**src/rtl/kf_pkg.sv**
```systemverilog
// Shared definitions for the Kalman-filter predict datapath: default word format,
// the fixed-point unity constant and the covariance-predict FSM state codes.
package kf_pkg;

  localparam int unsigned KF_N    = 20;
  localparam int unsigned KF_FRAC = 10;
  localparam int          KF_ONE  = 1 << KF_FRAC;

  // Covariance-predict FSM state codes
  localparam logic [2:0] StIdle = 3'd0;
  localparam logic [2:0] StReq  = 3'd1;
  localparam logic [2:0] StWait = 3'd2;
  localparam logic [2:0] StMul0 = 3'd3;
  localparam logic [2:0] StMul1 = 3'd4;
  localparam logic [2:0] StMul2 = 3'd5;
  localparam logic [2:0] StSum  = 3'd6;
  localparam logic [2:0] StDone = 3'd7;

endpackage

```
**src/rtl/kf_mul_trunc.sv**
```systemverilog
// Single shared fixed-point multiplier for the covariance predict. The left operand
// is always dt; the right operand is selected by the current FSM state. The result
// keeps bits [FRAC+N-1:FRAC] of the full 2N-bit signed product.
module kf_mul_trunc
  import kf_pkg::*;
#(
  parameter int unsigned N    = KF_N,
  parameter int unsigned FRAC = KF_FRAC
) (
  input  logic [2:0]          state,
  input  logic signed [N-1:0] dt,
  input  logic signed [N-1:0] p11,
  input  logic signed [N-1:0] s,
  input  logic signed [N-1:0] m0,
  output logic signed [N-1:0] prod
);

  logic signed [N-1:0]   b_op;
  logic signed [2*N-1:0] prod_full;

  // Right-operand select: MUL0 dt*P11, MUL1 dt*(P01+P10), MUL2 dt*m0
  always_comb begin
    b_op = '0;
    unique case (state)
      StMul0:  b_op = p11;
      StMul1:  b_op = s;
      StMul2:  b_op = m0;
      default: b_op = '0;
    endcase
  end

  assign prod_full = $signed({{N{dt[N-1]}}, dt}) * $signed({{N{b_op[N-1]}}, b_op});
  assign prod      = N'(prod_full >>> FRAC);

endmodule

```
**src/rtl/kf_cov_predict_serial.sv**
```systemverilog
// Kalman covariance predict P' = F*P*F^T + Q for a constant-velocity model, with the
// process-noise (Q) generator handshake on the front. One multiplier used serially.
// Optional: define KF_Q_TIMEOUT_EN to bound the wait for q_done and raise q_timeout.
module kf_cov_predict_serial
  import kf_pkg::*;
#(
  parameter int unsigned N         = KF_N,
  parameter int unsigned FRAC      = KF_FRAC,
  parameter int unsigned Q_TIMEOUT = 64
) (
  input  logic                clk,
  input  logic                rst,
  input  logic                start,
  input  logic signed [N-1:0] x00_now,
  input  logic signed [N-1:0] x01_now,
  input  logic signed [N-1:0] P00,
  input  logic signed [N-1:0] P01,
  input  logic signed [N-1:0] P10,
  input  logic signed [N-1:0] P11,
  input  logic signed [N-1:0] dt,
  output logic                busy,
  output logic                q_start,
  output logic signed [N-1:0] q_x00_now,
  output logic signed [N-1:0] q_x01_now,
  output logic signed [N-1:0] q_x00_prev,
  output logic signed [N-1:0] q_x01_prev,
  input  logic                q_done,
  input  logic signed [N-1:0] Q11,
  input  logic signed [N-1:0] Q12,
  input  logic signed [N-1:0] Q21,
  input  logic signed [N-1:0] Q22,
  output logic signed [N-1:0] Pp00,
  output logic signed [N-1:0] Pp01,
  output logic signed [N-1:0] Pp10,
  output logic signed [N-1:0] Pp11,
  output logic                done,
  output logic                q_timeout
);

  logic [2:0]          state_q;
  logic signed [N-1:0] dt_q, p00_q, p01_q, p10_q, p11_q;
  logic signed [N-1:0] prev0_q, prev1_q;
  logic                prev_valid_q;
  logic signed [N-1:0] q11_q, q12_q, q21_q, q22_q;
  logic signed [N-1:0] m0_q, m1_q, m2_q;
  logic signed [N-1:0] s_sum;
  logic signed [N-1:0] mul_p;

`ifdef KF_Q_TIMEOUT_EN
  localparam int unsigned CntW = $clog2(Q_TIMEOUT + 1);
  logic [CntW-1:0] wait_cnt_q;
  logic            q_timeout_q;
  assign q_timeout = q_timeout_q;
`else
  assign q_timeout = 1'b0;
`endif

  assign s_sum   = p01_q + p10_q;
  assign busy    = (state_q != StIdle);
  assign q_start = (state_q == StReq);
  assign done    = (state_q == StDone);

  kf_mul_trunc #(
    .N    (N),
    .FRAC (FRAC)
  ) u_mul (
    .state (state_q),
    .dt    (dt_q),
    .p11   (p11_q),
    .s     (s_sum),
    .m0    (m0_q),
    .prod  (mul_p)
  );

  // FSM, request capture, Q capture and serial multiply/accumulate
  always_ff @(posedge clk) begin
    if (rst) begin
      state_q      <= StIdle;
      dt_q         <= '0;
      p00_q        <= '0;
      p01_q        <= '0;
      p10_q        <= '0;
      p11_q        <= '0;
      prev0_q      <= '0;
      prev1_q      <= '0;
      prev_valid_q <= 1'b0;
      q11_q        <= '0;
      q12_q        <= '0;
      q21_q        <= '0;
      q22_q        <= '0;
      m0_q         <= '0;
      m1_q         <= '0;
      m2_q         <= '0;
      q_x00_now    <= '0;
      q_x01_now    <= '0;
      q_x00_prev   <= '0;
      q_x01_prev   <= '0;
      Pp00         <= '0;
      Pp01         <= '0;
      Pp10         <= '0;
      Pp11         <= '0;
`ifdef KF_Q_TIMEOUT_EN
      wait_cnt_q   <= '0;
      q_timeout_q  <= 1'b0;
`endif
    end else begin
      unique case (state_q)
        StIdle: begin
          if (start) begin
            dt_q         <= dt;
            p00_q        <= P00;
            p01_q        <= P01;
            p10_q        <= P10;
            p11_q        <= P11;
            q_x00_now    <= x00_now;
            q_x01_now    <= x01_now;
            // First frame after reset reports zero motion
            q_x00_prev   <= prev_valid_q ? prev0_q : x00_now;
            q_x01_prev   <= prev_valid_q ? prev1_q : x01_now;
            prev0_q      <= x00_now;
            prev1_q      <= x01_now;
            prev_valid_q <= 1'b1;
            state_q      <= StReq;
          end
        end
        StReq: begin
`ifdef KF_Q_TIMEOUT_EN
          wait_cnt_q <= CntW'(1);
`endif
          state_q <= StWait;
        end
        StWait: begin
          if (q_done) begin
            q11_q   <= Q11;
            q12_q   <= Q12;
            q21_q   <= Q21;
            q22_q   <= Q22;
            state_q <= StMul0;
          end
`ifdef KF_Q_TIMEOUT_EN
          // Give up and reuse the last captured Q
          else if (wait_cnt_q == CntW'(Q_TIMEOUT)) begin
            q_timeout_q <= 1'b1;
            state_q     <= StMul0;
          end else begin
            wait_cnt_q <= wait_cnt_q + CntW'(1);
          end
`endif
        end
        StMul0: begin
          m0_q    <= mul_p;
          state_q <= StMul1;
        end
        StMul1: begin
          m1_q    <= mul_p;
          state_q <= StMul2;
        end
        StMul2: begin
          m2_q    <= mul_p;
          state_q <= StSum;
        end
        StSum: begin
          Pp00    <= p00_q + m1_q + m2_q + q11_q;
          Pp01    <= p01_q + m0_q + q12_q;
          Pp10    <= p10_q + m0_q + q21_q;
          Pp11    <= p11_q + q22_q;
          state_q <= StDone;
        end
        default: state_q <= StIdle;
      endcase
    end
  end

endmodule
```
**config.mk**
```make
export PLATFORM = ihp-sg13g2
export DESIGN_NAME = kf_cov_predict_serial
export DESIGN_NICKNAME = d
export VERILOG_FILES = /design/src/rtl/kf_pkg.sv /design/src/rtl/kf_mul_trunc.sv /design/src/rtl/kf_cov_predict_serial.sv
export SDC_FILE = /design/constraint.sdc
export NUM_CORES = 2
export LEC_CHECK = 0
export BUFFER_PORTS_ARGS = -buffer_cell sg13g2_buf_4
export CAP_MARGIN = 20
export CORE_ASPECT_RATIO = 2
export CORE_MARGIN = 25
export CORE_UTILIZATION = 48
export CTS_CLUSTER_DIAMETER = 30
export DETAILED_ROUTE_END_ITERATION = 10
export PLACE_DENSITY = 0.66
export SETUP_SLACK_MARGIN = 0.1
export SYNTH_ARGS = -nofsm -noshare
export SYNTH_HDL_FRONTEND = slang
export SYNTH_SLANG_ARGS = --single-unit
```
**constraint.sdc**
```tcl
create_clock -name clk -period 9.8 [get_ports clk]
set_input_delay 0.98 -clock clk [delete_from_list [all_inputs] [get_ports clk]]
set_output_delay 0.98 -clock clk [all_outputs]
set_load 0.05 [all_outputs]
```
## Word level (Yosys, flattened, before mapping)

Index checks and enable logic that the tools add are counted.

- Output and inout bits: 164
- Flip-flop bits (word level): 404
- Bits of input ports: 224

- Eq/ne operators: 9
- Reductions and logical operators: 5
- Add/sub/neg operators: 9
- $mul: 1
- Muxes and demuxes: 6

Operators by type and width:

| cell | count |
|---|---|
| adder 20 bit | 9 |
| one-hot mux 20 bit (3 select lines) | 1 |
| two-way mux 20 bit | 2 |
| multiplier 20 x 20 -> 30 bit | 1 |
| one-hot mux 3 bit (7 select lines) | 1 |
| equality test 3 bit, second input constant | 4 |
| equality test 3 x 2 -> 1 bit, second input constant | 2 |
| two-way mux 3 bit | 2 |
| AND reduction 2 bit | 3 |
| != test 2 bit, second input constant | 2 |
| equality test 3 x 1 -> 1 bit, second input constant | 1 |
| logical NOT 3 bit | 1 |
| nonzero test 3 bit | 1 |

## Longest topological paths before layout

- Word-level depth: 3
- Depth in mapped cells: 48

## By module

Synthesis repeated with hierarchy kept, for this count alone.

- Cells, all modules: 6769
- Area total of the unflattened synthesis: 81937.2 sq um

Modules (own cells, without submodules):

| module | cells an instance | times used | area an instance (sq um) | seq. area each (sq um) |
|---|---|---|---|---|
| kf_cov_predict_serial | 3424 | 1 | 47448.7 | 19791.5 |
| kf_mul_trunc | 3345 | 1 | 34488.5 | 0.0 |

## Worst setup path after synthesis

Ideal clock, no wire load.

- Kind: reg2reg
- Start: register p01_q[8]
- End: register m0_q[17]
- Required time: 9674 ps
- Stages on the path, launching flop included: 45
- Setup slack: 4784 ps
- Data arrival time: 4890 ps
- Library setup time: 126 ps
- Path buffers: 10
- Clock period less this slack: 5016 ps
- Cells stage by stage: dfrbpq_1 > buf_4 > a22oi_1 > or2_1 > buf_2 > o21ai_1 > a21o_1 > a22oi_1 > buf_2 > or4_1 > buf_2 > a22oi_1 > or3_1 > buf_1 > mux2_1 > buf_1 > a221oi_1 > nand3_1 > [... 9 more ...] > a221oi_1 > buf_1 > xnor2_1 > nand2b_1 > a22oi_1 > o21ai_1 > nand3_1 > nand3_1 > nand3_1 > a221oi_1 > buf_2 > nor3_2 > mux2_1 > nand4_1 > or3_1 > buf_1 > nand3_1 > a21oi_1

- Cells in the longest elaborated chain, start to end: 3

RTL lines:

| item | RTL line | text |
|---|---|---|
| from (decl) | kf_cov_predict_serial.sv:41 | `logic signed [N-1:0] dt_q, p00_q, p01_q, p10_q, p11_q;` |
| from (signal assigned) | kf_cov_predict_serial.sv:81 | `p01_q <= '0;` |
| from (signal assigned) | kf_cov_predict_serial.sv:112 | `p01_q <= P01;` |
| adder 20 bit | kf_cov_predict_serial.sv:58 | `assign s_sum = p01_q + p10_q;` |
| one-hot mux 20 bit (3 select lines) | kf_mul_trunc.sv:24 | `unique case (state)` |
| multiplier 20 x 20 -> 30 bit | kf_mul_trunc.sv:32 | `assign prod_full = $signed({{N{dt[N-1]}}, dt}) * $signed({{N{b_op[N-1]}}, b_op});` |
| to (signal assigned) | kf_cov_predict_serial.sv:151 | `m0_q <= mul_p;` |
| to (decl) | kf_cov_predict_serial.sv:45 | `logic signed [N-1:0] m0_q, m1_q, m2_q;` |

Every way passes these cells.
A chain may end at the register's enable or synchronous reset.

## Worst setup path in the final report

- Start: register p10_q[2]
- End: register m0_q[17]

- Cells in the longest elaborated chain, start to end: 3

RTL lines:

| item | RTL line | text |
|---|---|---|
| from (decl) | kf_cov_predict_serial.sv:41 |  |
| from (signal assigned) | kf_cov_predict_serial.sv:82 | `p10_q <= '0;` |
| from (signal assigned) | kf_cov_predict_serial.sv:113 | `p10_q <= P10;` |
| adder 20 bit | kf_cov_predict_serial.sv:58 |  |
| one-hot mux 20 bit (3 select lines) | kf_mul_trunc.sv:24 |  |
| multiplier 20 x 20 -> 30 bit | kf_mul_trunc.sv:32 |  |

Every way passes these cells.

==> results.txt <==
----------------------------------------------------
[Die]
  Starting utilization of the core area ... 48.4%
  CORE AREA ... 0.159 mm2
  Horizontal die dimension ... around 330 um
  Tap cells ... 0
  Number of rows in the core area ... ~150
  Chip Height ... between 600 and 700 um
  IO Count ... between 300 and 400
  Die ar. ... 0.205 mm2

[Min path]
  Worst min path class ... reg2reg

[Synthesis]
  Share of the synthesized area in the top cell type ... between 20% and 30%
  Biggest area contributors in the synthesized netlist ... sg13g2_dfrbpq_1, sg13g2_xnor2_1, sg13g2_nand2_1
  Instance count of the mapped netlist ... roughly 6,300
  Most frequently used flop master after synthesis ... sg13g2_dfrbpq_1
  Share of synthesized area occupied by flip-flops and latches ... around 26%
  Most used standard cells in the synthesized netlist ... sg13g2_nand2_1, sg13g2_xnor2_1, sg13g2_nor2_1, sg13g2_a21oi_1, sg13g2_buf_1
  Most common cell in the synthesized netlist ... sg13g2_nand2_1
  Netlist area before placement ... 0.0769 mm2
  Yosys warning count ... 1
  Synth unique cells ... 38
  Number of synthesized register bits ... between 400 and 500
  Avg Inst Size Synth ... 12.1 um2
  Leading area contributor after synthesis ... sg13g2_dfrbpq_1

[Power and ir drop]
  Power density cells ... 63.8 mW/mm2
  Peak supply drop ... 2.80 mV
  Leakage ... 4860 nW

[CTS]
  Root Driver ... sg13g2_buf_16
  Postcts setup bufs ... 0
  Clock slew seen by the registers of the worst setup and hold paths ... roughly 0.020 ns
  Count of H-tree levels built during CTS ... 4
  Post_cts resized ... 0
  Hold bufs inserted after CTS ... 0
  CTS tree ... done
  Clock buffer depth ... 3
  Clock latency of the later-clocked register in the worst-skew pair ... roughly 0.36 ns
  Total CTS buffers ... 98
  Num Clock Sinks ... 404

[STA]
  Tightest hold margin ... 0.302 ns
  RSZ-0062 raised after global routing ... no
  Number of max-fanout violations in the final report ... 1
  Crit path time final ... approximately 7 ns
  Setup Viol. Count Final ... 0
  Final critical-path share of the clock period ... between 70 and 80%
  Setup tns final ... 0 ns
  Normalized max-slew margin ... about two thirds
  Actual slew at the worst max-slew pin ... about 0.82 ns
  Total count of hold-check failures in the final report ... 0
  Max Fclk ... 0.142 GHz
  Number of pins with negative max-slew slack in the final report ... 0
  Clock Skew ... between 0.03 and 0.04 ns

[Critical path]
  Arrival @ worst endpoint ... between 7 and 8 ns
  Endpoint required time on the critical path ... approximately 10 ns
  Top cell by count, worst path ... sg13g2_o21ai_1
  Slowest stage cell on the critical path ... sg13g2_nor4_1
  Startpoint of the most critical setup path ... p10_q[2]$_SDFFE_PP0P_
  Launching point of the worst reg2reg path ... p10_q[2]$_SDFFE_PP0P_
  Maximum fanout count along the critical path ... 8
  End of the critical path ... m0_q[17]$_SDFFE_PP0P_
  Critical path capture point type ... flip-flop
  Category of the most critical setup path ... reg2reg
  Worst-case reg-to-reg path depth ... 36
  FF-to-FF End ... m0_q[17]$_SDFFE_PP0P_
  Largest stage delay on the critical path ... ~0.7 ns
  Launching element type of the critical path ... flip-flop
  Slack of the worst reg-to-reg path ... between 2 and 3 ns

[Route]
  Detail Route Antenna Nets ... 0
  Ratio of routed vias to standard cells ... around 6.3
  DRT Pass-1 Iters ... 5
  Initial DRC count ... between 3,000 and 4,000
  Total wirelength of the detailed-routed design ... about 200 mm
  Remaining routing DRC violations ... 0
  Overall via count from detail_route ... about 44,000
  Wire length per cell after detailed routing ... 29.5 um

[Status]
  Failing checks ... fanout limit
  Outcome ... finished, violations left

[Layout]
  Multi-input gate area in the final layout ... approximately 0.050 mm2
  Final design area excluding fillers ... around 0.09 mm2
  Fill cell total of the finished layout ... 9,377
  Synthesis-to-layout area growth ... 14.2%
  Sequential cell area ... 0.0198 mm2
  Final Non-Filler Cells ... between 6,000 and 7,000
  Final standard cell utilization of the core ... 55.3%
  Proportion of layout cells with a drive suffix above 1 ... slightly above 8%
  ANT cells ... 0
  Net count, final ... between 7,000 and 8,000

[Global route]
  Number of antenna violations at the first check in global routing ... 0
  Maximum number of pins on one net before global-route repair ... 17
  Overall routing resource usage ... about an eighth
  GRT overflow ... 0
  First-pass GRT wire length ... about 300 mm
  Via count of the first global-routing pass ... roughly 40,000

[Place]
  RePlAce Congestion ... approximately 0.59
  Number of placed cells counting well taps ... slightly below 7,000
  Count of input and output buffers ... approximately 390
  Area after DPL ... 0.0818 mm2
  DPL Wire Length ... approximately 170 mm

[Job]
  Max-cap violation count ... 0

----------------------------------------------------
-- cell usage in the layout, fill, tap and decap left out, drive strengths merged, types with 101 or more instances in the layout --
cell	count
o21ai	442
nand2b	101
xor2	205
a21o	133
inv	160
tiehi	404
a21oi	699
nor2	708
nand2	1112
nand3	144
buf	905
and2	113
dfrbpq	404
xnor2	731
nor3	116
-- metrics by stage --
stage	setup slack (ns)	power, mW
3_3_place_gp	3.06	3.02
3_5_place_dp	2.97	3.02
4_1_cts	3.01	5.61
5_1_grt	2.28	5.75
2_1_floorplan	4.78	2.81
6_report	2.74	5.60
-- cell families after synthesis --
logic type | Yosys count | synth area share [%]
compound gates | 1435 | 18.4
simple gates | 2629 | 27.6
xor+xnor | 936 | 17.7
buf+inv | 879 | 9.15
other cells | 2 | 0.0189
flops | 404 | 25.7
mux | 63 | 1.51
-- worst min-delay path by stage --
stage / from / to / slack, ns / depth (start not counted)
2_1_floorplan: p00_q[19]$_SDFFE_PP0P_ / p00_q[19]$_SDFFE_PP0P_ / 0.29 / 2
3_3_place_gp: p00_q[19]$_SDFFE_PP0P_ / p00_q[19]$_SDFFE_PP0P_ / 0.29 / 2
3_5_place_dp: Pp01[14]$_SDFFE_PP0P_ / Pp01[14]$_SDFFE_PP0P_ / 0.30 / 2
4_1_cts: Pp01[14]$_SDFFE_PP0P_ / Pp01[14]$_SDFFE_PP0P_ / 0.31 / 2
5_1_grt: Pp00[16]$_SDFFE_PP0P_ / Pp00[16]$_SDFFE_PP0P_ / 0.32 / 2
6_report: Pp01[14]$_SDFFE_PP0P_ / Pp01[14]$_SDFFE_PP0P_ / 0.30 / 2
-- cell type report --
cell class	instances	share of cell area [%]
Timing Repair Buffer	774	9.59
Inverter	119	0.737
Tie cell	405	3.35
Sequential cell	404	22.5
Multi-Input combinational cell	5063	57.0
Clock buffer	131	6.44
Clock inverter	41	0.366
-- report_power, final --
part,internal (mW),total (mW),switching (mW)
Clock,1.86,2.59,0.725
Combinational,0.231,0.621,0.389
Sequential,2.33,2.39,0.0615
-- routing by layer --
layer	wire (um)	global-route usage [%]
Metal2	107000	33.9
Metal4	21600	2.25
Metal3	75200	16.5
Metal5	268	0
-- critical path: cells and delay by family, from the launching register on --
kind | cells | cell delay, ns
AO/OA/AOI/OAI | 21 | 3.97
buffers and inverters | 2 | 0.30
AND/OR/NAND/NOR | 11 | 2.06
multiplexers | 1 | 0.16
XOR/XNOR | 1 | 0.24
flip-flops | 1 | 0.21
(Power assumes the default switching activity.)
